==> src/rtl/multu_hilo.sv <==
// Sequential unsigned WIDTHxWIDTH shift-add multiplier with a HI/LO register pair.
// The product reaches HI/LO only on the commit strobe; MFHI/MFLO reads are combinational.
module multu_hilo #(
  parameter int          WIDTH        = 32,
  parameter logic [5:0]  MULTU_CODE   = 6'b011001,
  parameter logic [5:0]  HILO_WR_CODE = 6'b111111,
  parameter logic [5:0]  MFHI_CODE    = 6'b010000,
  parameter logic [5:0]  MFLO_CODE    = 6'b010010
) (
  input  logic             clk,
  input  logic             rst,
  input  logic [5:0]       Signal,
  input  logic [WIDTH-1:0] dataA,
  input  logic [WIDTH-1:0] dataB,
  output logic [WIDTH-1:0] dataOut,
  output logic             busy,
  output logic             done,
  output logic             err
);

  typedef enum logic [1:0] {IDLE, BUSY, DONE} state_t;

  localparam logic [5:0] LAST_ITER = 6'(WIDTH);

  state_t               state, state_n;
  logic [2*WIDTH-1:0]   mcand, mcand_n;
  logic [2*WIDTH-1:0]   product, product_n;
  logic [WIDTH-1:0]     mplier, mplier_n;
  logic [WIDTH-1:0]     hi, hi_n, lo, lo_n;
  logic [5:0]           iter, iter_n;
  logic                 err_q, err_n;

  always_ff @(posedge clk) begin
    if (rst) begin
      state   <= IDLE;
      mcand   <= '0;
      product <= '0;
      mplier  <= '0;
      hi      <= '0;
      lo      <= '0;
      iter    <= '0;
      err_q   <= 1'b0;
    end else begin
      state   <= state_n;
      mcand   <= mcand_n;
      product <= product_n;
      mplier  <= mplier_n;
      hi      <= hi_n;
      lo      <= lo_n;
      iter    <= iter_n;
      err_q   <= err_n;
    end
  end

  // Signal protocol: MULTU must be held every cycle of the multiply; the
  // commit strobe is only legal in DONE, anywhere else it pulses err.
  always_comb begin
    state_n   = state;
    mcand_n   = mcand;
    product_n = product;
    mplier_n  = mplier;
    hi_n      = hi;
    lo_n      = lo;
    iter_n    = iter;
    err_n     = 1'b0;
    case (state)
      IDLE: begin
        if (Signal == MULTU_CODE) begin
          // This edge already performs iteration 0 on the fresh operands.
          mcand_n   = {{WIDTH{1'b0}}, dataA} << 1;
          mplier_n  = dataB >> 1;
          product_n = dataB[0] ? {{WIDTH{1'b0}}, dataA} : '0;
          iter_n    = 6'd1;
          state_n   = BUSY;
        end else if (Signal == HILO_WR_CODE) begin
          err_n = 1'b1;
        end
      end
      BUSY: begin
        if (Signal == MULTU_CODE) begin
          product_n = product + (mplier[0] ? mcand : '0);
          mcand_n   = mcand << 1;
          mplier_n  = mplier >> 1;
          iter_n    = iter + 6'd1;
          if (iter_n == LAST_ITER) state_n = DONE;
        end else begin
          err_n   = (Signal == HILO_WR_CODE);
          state_n = IDLE;
        end
      end
      DONE: begin
        if (Signal == HILO_WR_CODE) begin
          hi_n    = product[2*WIDTH-1:WIDTH];
          lo_n    = product[WIDTH-1:0];
          state_n = IDLE;
        end else if (Signal != MULTU_CODE) begin
          state_n = IDLE;
        end
      end
      default: state_n = IDLE;
    endcase
  end

  assign busy = (state == BUSY);
  assign done = (state == DONE);
  assign err  = err_q;

  always_comb begin
    dataOut = '0;
    if (Signal == MFHI_CODE)      dataOut = hi;
    else if (Signal == MFLO_CODE) dataOut = lo;
  end

endmodule
==> config.mk <==
export PLATFORM = asap7
export DESIGN_NAME = multu_hilo
export DESIGN_NICKNAME = d
export VERILOG_FILES = /design/src/rtl/multu_hilo.sv
export SDC_FILE = /design/constraint.sdc
export NUM_CORES = 1
export LEC_CHECK = 0
export ABC_CLOCK_PERIOD_IN_PS = 900
export BUFFER_PORTS_ARGS = -buffer_cell BUFx2_ASAP7_75t_R
export CORE_MARGIN = 2
export CORE_UTILIZATION = 40
export CORNER = WC
export CTS_CLUSTER_DIAMETER = 40
export DETAILED_ROUTE_END_ITERATION = 10
export SKIP_LAST_GASP = 1
export SYNTH_ARGS = -nofsm -noshare
export SYNTH_HDL_FRONTEND = slang
export SYNTH_SLANG_ARGS = --single-unit
==> constraint.sdc <==
# times in ps, capacitances in fF
create_clock -name clk -period 900 [get_ports clk]
set_input_delay 180 -clock clk [delete_from_list [all_inputs] [get_ports clk]]
set_output_delay 180 -clock clk [all_outputs]
set_load 3 [all_outputs]
==> results of run 1 <==
[area by class of cell]
type | count | area, um^2 | area share (%)
inverter | 138 | 6.080 | 2.120
sequential | 231 | 67.42 | 23.50
timing repair buffer | 140 | 11.18 | 3.899
clock inverter | 3 | 0.2770 | 0.09657
clock buffer | 24 | 6.109 | 2.130
multi-input combinational | 1657 | 188.6 | 65.75
tap | 246 | 7.173 | 2.501
[cell usage after synthesis (3+ instances only)]
cell type | n | area share (%)
NAND2x1 | 154 | 4.7
AO33x2 | 18 | 0.92
AND4x1 | 22 | 0.79
AOI211x1 | 68 | 4.2
BUFx4f | 3 | 0.12
AO221x1 | 14 | 0.72
AND2x2 | 32 | 0.98
OAI21x1 | 30 | 1.2
INVx1 | 138 | 2.1
DFFHQNx1 | 231 | 24
OR2x2 | 96 | 2.9
OA31x2 | 3 | 0.23
BUFx2 | 286 | 7.3
AOI21x1 | 50 | 2.0
OR4x1 | 68 | 2.4
OAI22x1 | 42 | 2.1
AO32x1 | 13 | 0.53
OA222x2 | 3 | 0.18
BUFx3 | 19 | 0.58
MAJx2 | 52 | 2.4
AO31x2 | 8 | 0.65
OA21x2 | 119 | 4.3
AO21x1 | 97 | 3.0
AO22x1 | 19 | 0.87
XNOR2x2 | 142 | 8.0
NOR2x1 | 123 | 3.8
OR5x1 | 35 | 1.4
XNOR2x1 | 3 | 0.18
OA22x2 | 12 | 0.61
OA211x2 | 149 | 6.1
AO222x2 | 28 | 1.7
OR3x1 | 165 | 5.1
NOR3x1 | 13 | 0.73
AND3x1 | 51 | 1.6
AO211x2 | 10 | 0.82
AND5x1 | 8 | 0.33
[per-stage QoR]
stage               instance area [um^2]  power (uW)  hold WS [ps]  setup WS [ps]
global route                       286.8       486.1         85.08          84.06
finish                             286.8       475.6         83.92          87.01
CTS                                286.8       477.2         84.86          109.5
detailed placement                 280.5       279.9         83.32          118.1
floorplan                          286.0       273.5         80.99          1.873
global placement                   280.5       279.6         83.53          129.4
[cell families after synthesis]
group | after synthesis | synth area share (%)
adder cells (fa/ha/maj) | 53 | 2.462
flip-flops | 231 | 23.60
XOR/XNOR | 147 | 8.275
AND/OR/NAND/NOR | 769 | 24.85
buffers and inverters | 449 | 10.32
AO/OA/AOI/OAI | 688 | 30.49
[how the worst max path moves through the flow]
stage	startpoint	endpoint	slack (ps)	depth (start not counted)
4_1_cts	mplier[0]	product[59]	109	11
5_1_grt	mplier[0]	product[59]	84	11
2_1_floorplan	mplier[0]	product[59]	2	20
3_3_place_gp	mplier[0]	product[62]	129	11
3_5_place_dp	mplier[0]	product[48]	118	11
6_report	mplier[0]	product[59]	87	11
[power breakdown]
group,switching (uW),leakage (uW),internal (uW)
Combinational,14.0,3.16,8.99
Clock,91.9,0.134,112
Sequential,3.34,0.582,242
[critical path: cells and delay by family, from the launching register on]
kind | cells | cell delay (ps)
AO/OA/AOI/OAI | 5 | 300
AND/OR/NAND/NOR | 4 | 220
flip-flops | 1 | 133
buffers and inverters | 2 | 120
[state kept, by name, summed over array words and instances (netlist names)]
register  flops
mcand        63
hi           32
product      64
lo           32
err           1
mplier       31
iter          6
state         2
[layer usage]
metal | track usage [%] | wire length (um) | part of all wire [%] | vias up
M5 | 1.239 | 149 | 2.0 | 0
M3 | 18.22 | 3562 | 47 | 1262
M2 | 22.08 | 3014 | 40 | 12350
M6 | 0 | 0 | 0 | 0
M1 | - | - | - | 8055
M4 | 2.935 | 803 | 11 | 123
M7 | 0 | 0 | 0 | -
==> run metrics, run 1 <==
status complete, no violations; Distinct cells, synth 44; slowest CP cell DFFHQNx3; Worst Tran Pin Value 296.6 ps; Critical Path Most Common Cell OA211x2; Sum Neg Setup Slack 0 ps; hold crit path type register to register; FILL cells 3,459; post-route ant nets 0; YS warnings 1; cell count of the worst hold path 1; VDD IR max around 1.6 mV; skew final 14.21 ps; number of I/O port buffers 106; crit path cell chain BUFx6f -> BUFx6f -> OR5x1 -> AO33x2 -> OR2x2 -> OR3x1 -> OA211x2 -> OA211x2 -> OA21x2 -> OA211x2 -> OR3x1; Slew headroom 7.313%; R2R Setup Slk 87 ps; CTS tree done; total iterations of the first detailed-routing run 5; num ports 107; Final #Nets 2,257; CTS Root Cell BUFx8; Setup-failing EPs final 0; via count about 22,000; Final Util 40.72%; commonest non-fill, non-tap cells in the layout DFFHQNx1, OR3x1, NAND2x1, OA211x2, XNOR2x2; hpwl dp 5661 um; Critical Path End Type register; chip height 30.71 um; reg2reg start mplier[0]; latest clock arrival within the worst-skew pair 127 ps; cts hold-fix bufs 0; P&R area growth vs syn 0.5007%; Initial Util 40.52%; sequential-to-total area share from yosys stat 23.60%; PostCTS Resize Cnt 0; hold wc startpoint mplier[17]; leakage power 3.878 uW; ratio of cells with drive above 1 in the final layout 38.62%; crit path kind register to register; pwr/cell area 1658 mW/mm^2; RSZ-0062 raised after global routing no; Rows 98; leading cell type in the layout, fill and taps excluded DFFHQNx1; global route overflow 0; max incr delay on CP 133 ps; global-route wire length before repair 11,130 um; Die Wd 30.71 um; min Tclk post-route 813.0 ps; Post-synth top flop DFFHQNx1; vias in the first global route 19,090; Avg Vias per Cell just under 9; Final period util 90.33%; largest net degree at the start of global routing 85; core area 704.4 um^2; clk slew on worst S/H paths 28 ps; Reg2Reg Capture Point product[59]; max cap viols 0; worst hold endpoint mplier[17]; die area roughly 940 um^2; Clock Sinks 231; Async SR Flop Fraction 0%; mapped cell area 285.4 um^2; H-tree levels 1; non-filler instance count after layout about 2,400; critical path required time 1010 ps; initial DRC count 689; # diodes 0; Placed Instances 2,412; #FFs+latches synth approximately 230; routability cong. 0.6126; Slew Viols, Final 0; Worst Path Max Fanout 31; synthesized area per cell 0.1221 um^2; type of origin of the critical path register; DRC 0; total CTS buffers 16; R2R depth 11; CP arrival 923 ps; Net Count, Synth 2,410; Syn Inst Count 2,337; GRT Total Usage 9.160%; final WL 7529 um; setup bufs post-CTS 0; maximum clock insertion buffer count 3; wire length per cell 3.087 um; Max Fclk 1230 MHz; Final Hold Vio Count 0
(Power assumes the default switching activity.)
==> run 2: changes to the inputs <==
Settings changed: CORE_MARGIN 2 to 3.
==> run metrics, run 2 (synthesis results as in run 1) <==
CTS tree done; number of I/O port buffers approximately 110; Slew Viols, Final 0; Clock Sinks 231; leading cell type in the layout, fill and taps excluded DFFHQNx1; Sum Neg Setup Slack 0 ps; max cap viols 0; M2 WL approximately 3000 um; reg2reg start mplier[0]; max incr delay on CP 146 ps; FILL cells between 3,000 and 4,000; num ports 107; latest clock arrival within the worst-skew pair 127 ps; worst hold endpoint mplier[18]; CP arrival 917 ps; final WL 7565 um; commonest non-fill, non-tap cells in the layout DFFHQNx1, OR3x1, NAND2x1, OA211x2, XNOR2x2; WL M3 approximately 3500 um; post-route cell area roughly 290 um^2; total iterations of the first detailed-routing run 4; maximum clock insertion buffer count 3; CTS Root Cell BUFx8; initial DRC count approximately 580; hold wc startpoint mplier[18]; pwr/cell area approximately 1700 mW/mm^2; Bufs and invs on worst path 2; hpwl dp approximately 5700 um; wire length per cell 3.102 um; Final period util 90.77%; Final Util 40.77%; Rows a little under 100; # diodes 0; Die Wd 32.71 um; via count 21,790; Final Hold Vio Count 0; global route overflow 0; Slew headroom 8.225%; Critical Path Most Common Cell OR3x1; setup bufs post-CTS 0; Reg2Reg Capture Point product[57]; cell count of the worst hold path 1; die area 0.001070 mm^2; placed cell area 280.5 um^2; RSZ-0062 raised after global routing no; PostCTS Resize Cnt 0; Initial Util 40.44%; non-filler instance count after layout 2,439; cts hold-fix bufs 0; clk slew on worst S/H paths about 24 ps; Placed Instances 2,411; VDD IR max between 1.5 and 2 mV; GRT Total Usage 8.003%; Worst Path Max Fanout 40; Worst Tran Pin Value roughly 300 ps; Avg Vias per Cell 8.932; Max Fclk 1224 MHz; Top reg by flops product; hold crit path type register to register; core area 705.8 um^2; routability cong. around 0.62; vias in the first global route 18,670; slowest CP cell DFFHQNx3; Largest regs product x64, mcand x63; ratio of cells with drive above 1 in the final layout roughly 39%; H-tree levels 1; M4 WL post-DR 821 um; type of origin of the critical path register; leakage power 3.895 uW; P&R area growth vs syn 0.8223%; Top delay family on crit path simple AND/OR/NAND/NOR gates; total CTS buffers 16; DRC 0; largest net degree at the start of global routing 68; crit path kind register to register; post-route ant nets 0; Setup-failing EPs final 0; Critical Path End Type register; skew final 14.88 ps; Final #Nets roughly 2,300; R2R Setup Slk 83 ps; min Tclk post-route 816.9 ps; max reg flops 64; status complete, no violations; crit path cell chain BUFx6f -> BUFx2 -> OR5x1 -> AO33x2 -> OR3x1 -> OR3x1 -> AO21x1 -> AND3x1 -> OR4x1 -> OAI21x1 -> OA21x2; critical path required time 1000 ps; R2R depth 11; chip height 32.71 um; global-route wire length before repair 11,080 um; Post-Route Hold Slack 83.67 ps
run 2: changes by cell type in the layout (fill, tap and decap cells not counted):
| cell | delta |
|---|---|
| BUFx10 | +2 |
| BUFx5 | +2 |
| BUFx3 | +1 |
| BUFx24 | +1 |
| CKINVDCx5p33 | +1 |
| BUFx2 | -5 |
| INVx5 | -2 |
run 2: worst max path at each step:
stage               from     endpoint  slack (ps)  depth (start not counted)
2_1_floorplan  mplier[0]  product[59]           2                         20
3_5_place_dp   mplier[0]  product[57]         105                         11
5_1_grt        mplier[0]  product[57]          74                         11
6_report       mplier[0]  product[57]          83                         11
4_1_cts        mplier[0]  product[57]         100                         11
3_3_place_gp   mplier[0]  product[57]         112                         11
run 2: routing by layer:
metal | GRT usage (%) | vias up
M7 | 0 | -
M5 | 1.344 | 4
M6 | 0 | 0
M3 | 15.49 | 1311
M2 | 19.71 | 12280
M1 | - | 8055
M4 | 2.228 | 140
run 2: layout make-up:
cell class	count	area (um^2)	share of cell area (%)
multi-input cells	1657	188.6	65.54
flip-flops and latches	231	67.42	23.43
repair buffers	139	11.21	3.896
well taps	246	7.173	2.493
clock buffers	26	6.882	2.391
inverters	138	6.080	2.113
clock inverters	2	0.3937	0.1368
run 2: power breakdown:
group	internal (uW)	total [uW]	leakage, uW	switching (uW)
logic	9.10	25.9	3.16	13.6
registers	242	246	0.582	3.40
clock network	126	218	0.150	91.2
total	377	489	3.90	108
run 2: through the flow:
| stage | total power [uW] | setup slack [ps] |
|---|---|---|
| after floorplan | 273.5 | 1.873 |
| after global placement | 279.6 | 112.2 |
| after detailed placement | 279.9 | 104.6 |
| after CTS | 492.9 | 99.75 |
| after global routing | 500.6 | 74.14 |
| final | 489.5 | 83.10 |
==> run 3: changes to the inputs <==
Settings changed: CTS_BUF_LIST from default to BUFx8_ASAP7_75t_R, PLACE_DENSITY from default to 0.61.
==> run metrics, run 3 (synthesis results as in run 1) <==
Bufs and invs on worst path 1; reg2reg start mplier[0]; R2R depth 11; CTS tree done; Final Hold Vio Count 0; crit path cell chain BUFx3 -> OA21x2 -> OR4x1 -> OAI22x1 -> AO221x1 -> AND3x1 -> OA21x2 -> AO221x1 -> AO21x1 -> AND5x1 -> OR5x1; ratio of cells with drive above 1 in the final layout 38.87%; Pwr Total 490.6 uW; number of I/O port buffers 106; Die Wd roughly 33 um; M4 WL post-DR 814 um; Max Fclk ~1300 MHz; setup bufs post-CTS 0; slowest CP cell DFFHQNx3; max cap viols 0; type of origin of the critical path register; core area between 700 and 800 um^2; GRT Total Usage 8.040%; R2R Setup Slk 110 ps; max reg flops 64; largest net degree at the start of global routing 83; P&R area growth vs syn 0.9449%; leading cell type in the layout, fill and taps excluded DFFHQNx1; Final period util 87.72%; crit path launch mplier[0]; # diodes 0; cts hold-fix bufs 0; hpwl dp 5677 um; global-route wire length before repair 11,110 um; vias in the first global route 18,990; DRC 0; RSZ-0062 raised after global routing no; VDD IR max between 1 and 1.5 mV; skew final 9.481 ps; total iterations of the first detailed-routing run 4; Final #Nets 2,270; final WL 7540 um; M2 WL 2988 um; Setup-failing EPs final 0; Initial Util approximately 40%; critical path required time 997 ps; leakage power 3.878 uW; Clock Sinks 231; FILL cells 3,474; min Tclk post-route 789.5 ps; Sum Neg Setup Slack 0 ps; clk slew on worst S/H paths 21 ps; hold crit path type register to register; die area 0.001070 mm^2; Critical Path End Type register; Rows 98; Top reg by flops product; chip height approximately 33 um; via count 21,930; global route overflow 0; WL M3 3484 um; WP depth 11; initial DRC count 606; Largest regs product x64, mcand x63; H-tree levels 2; commonest non-fill, non-tap cells in the layout DFFHQNx1, OR3x1, NAND2x1, OA211x2, INVx1; post-route ant nets 0; wire length per cell 3.058 um; Avg Vias per Cell roughly 8.9; Worst Path Max Fanout 26; maximum clock insertion buffer count 3; pwr/cell area 1703 mW/mm^2; CTS Root Cell BUFx8; max incr delay on CP 149 ps; total CTS buffers 34; crit path kind register to register; routability cong. 0.6070; Reg2Reg Capture Point product[62]; Slew headroom under 10%; Worst Tran Pin Value 295.5 ps; Top delay family on crit path compound AO/OA/AOI/OAI gates; critical path endpoint product[62]; status complete, no violations; PostCTS Resize Cnt 0; num ports between 100 and 150; Slew Viols, Final 0; CP arrival 887 ps; latest clock arrival within the worst-skew pair 121 ps
## run 3: worst min-delay path by stage
stage | from | to | depth (start not counted)
2_1_floorplan | mplier[10] | mplier[10] | 1
3_3_place_gp | mplier[6] | mplier[6] | 1
3_5_place_dp | mplier[11] | mplier[11] | 1
4_1_cts | mplier[11] | mplier[11] | 1
5_1_grt | dataA[1] | product[1] | 2
6_report | mplier[3] | mplier[3] | 1
## run 3: worst reg2reg max path: cells and delay by family, from the launching register on
family	cells	stage delay, ps
and+or+nand+nor	4	217
DFF	1	149
AOI/OAI and AO/OA	6	317
buffers and inverters	1	85
## run 3: per-stage QoR
step / instances / instance area, um^2 / setup WS [ps] / utilization, % / hold slack [ps]
final: 2466 / 288.1 / 110.5 / 40.82 / 84.48
after global routing: 2466 / 288.1 / 90.57 / 40.82 / 85.33
after CTS: 2466 / 288.1 / 118.0 / 40.82 / 85.02
after detailed placement: 2407 / 280.0 / 122.3 / 39.66 / 83.21
after global placement: 2407 / 280.0 / 125.4 / 39.66 / 83.52
after floorplan: 2337 / 286.0 / 1.873 / - / 80.99
## run 3: area by class of cell
class	instances	area, um^2	area share, %
clock buffer	41	7.173	2.490
clock inverter	18	0.9769	0.3391
inverter	138	6.080	2.110
multi-input combinational	1657	188.6	65.46
sequential	231	67.42	23.40
tap	246	7.173	2.490
timing repair buffer	135	10.69	3.709
## run 3: per-layer routing
metal	track usage (%)	share of wire [%]
M2	19.26	40
M3	15.41	46
M4	2.541	11
M5	1.867	3.3
M6	0	0.013
M7	0	0
## run 3: power breakdown
group	total, uW	switching [uW]	internal (uW)	leakage [uW]
logic	25.5	13.5	8.91	3.15
clock network	219	94.8	124	0.146
registers	246	3.39	242	0.582
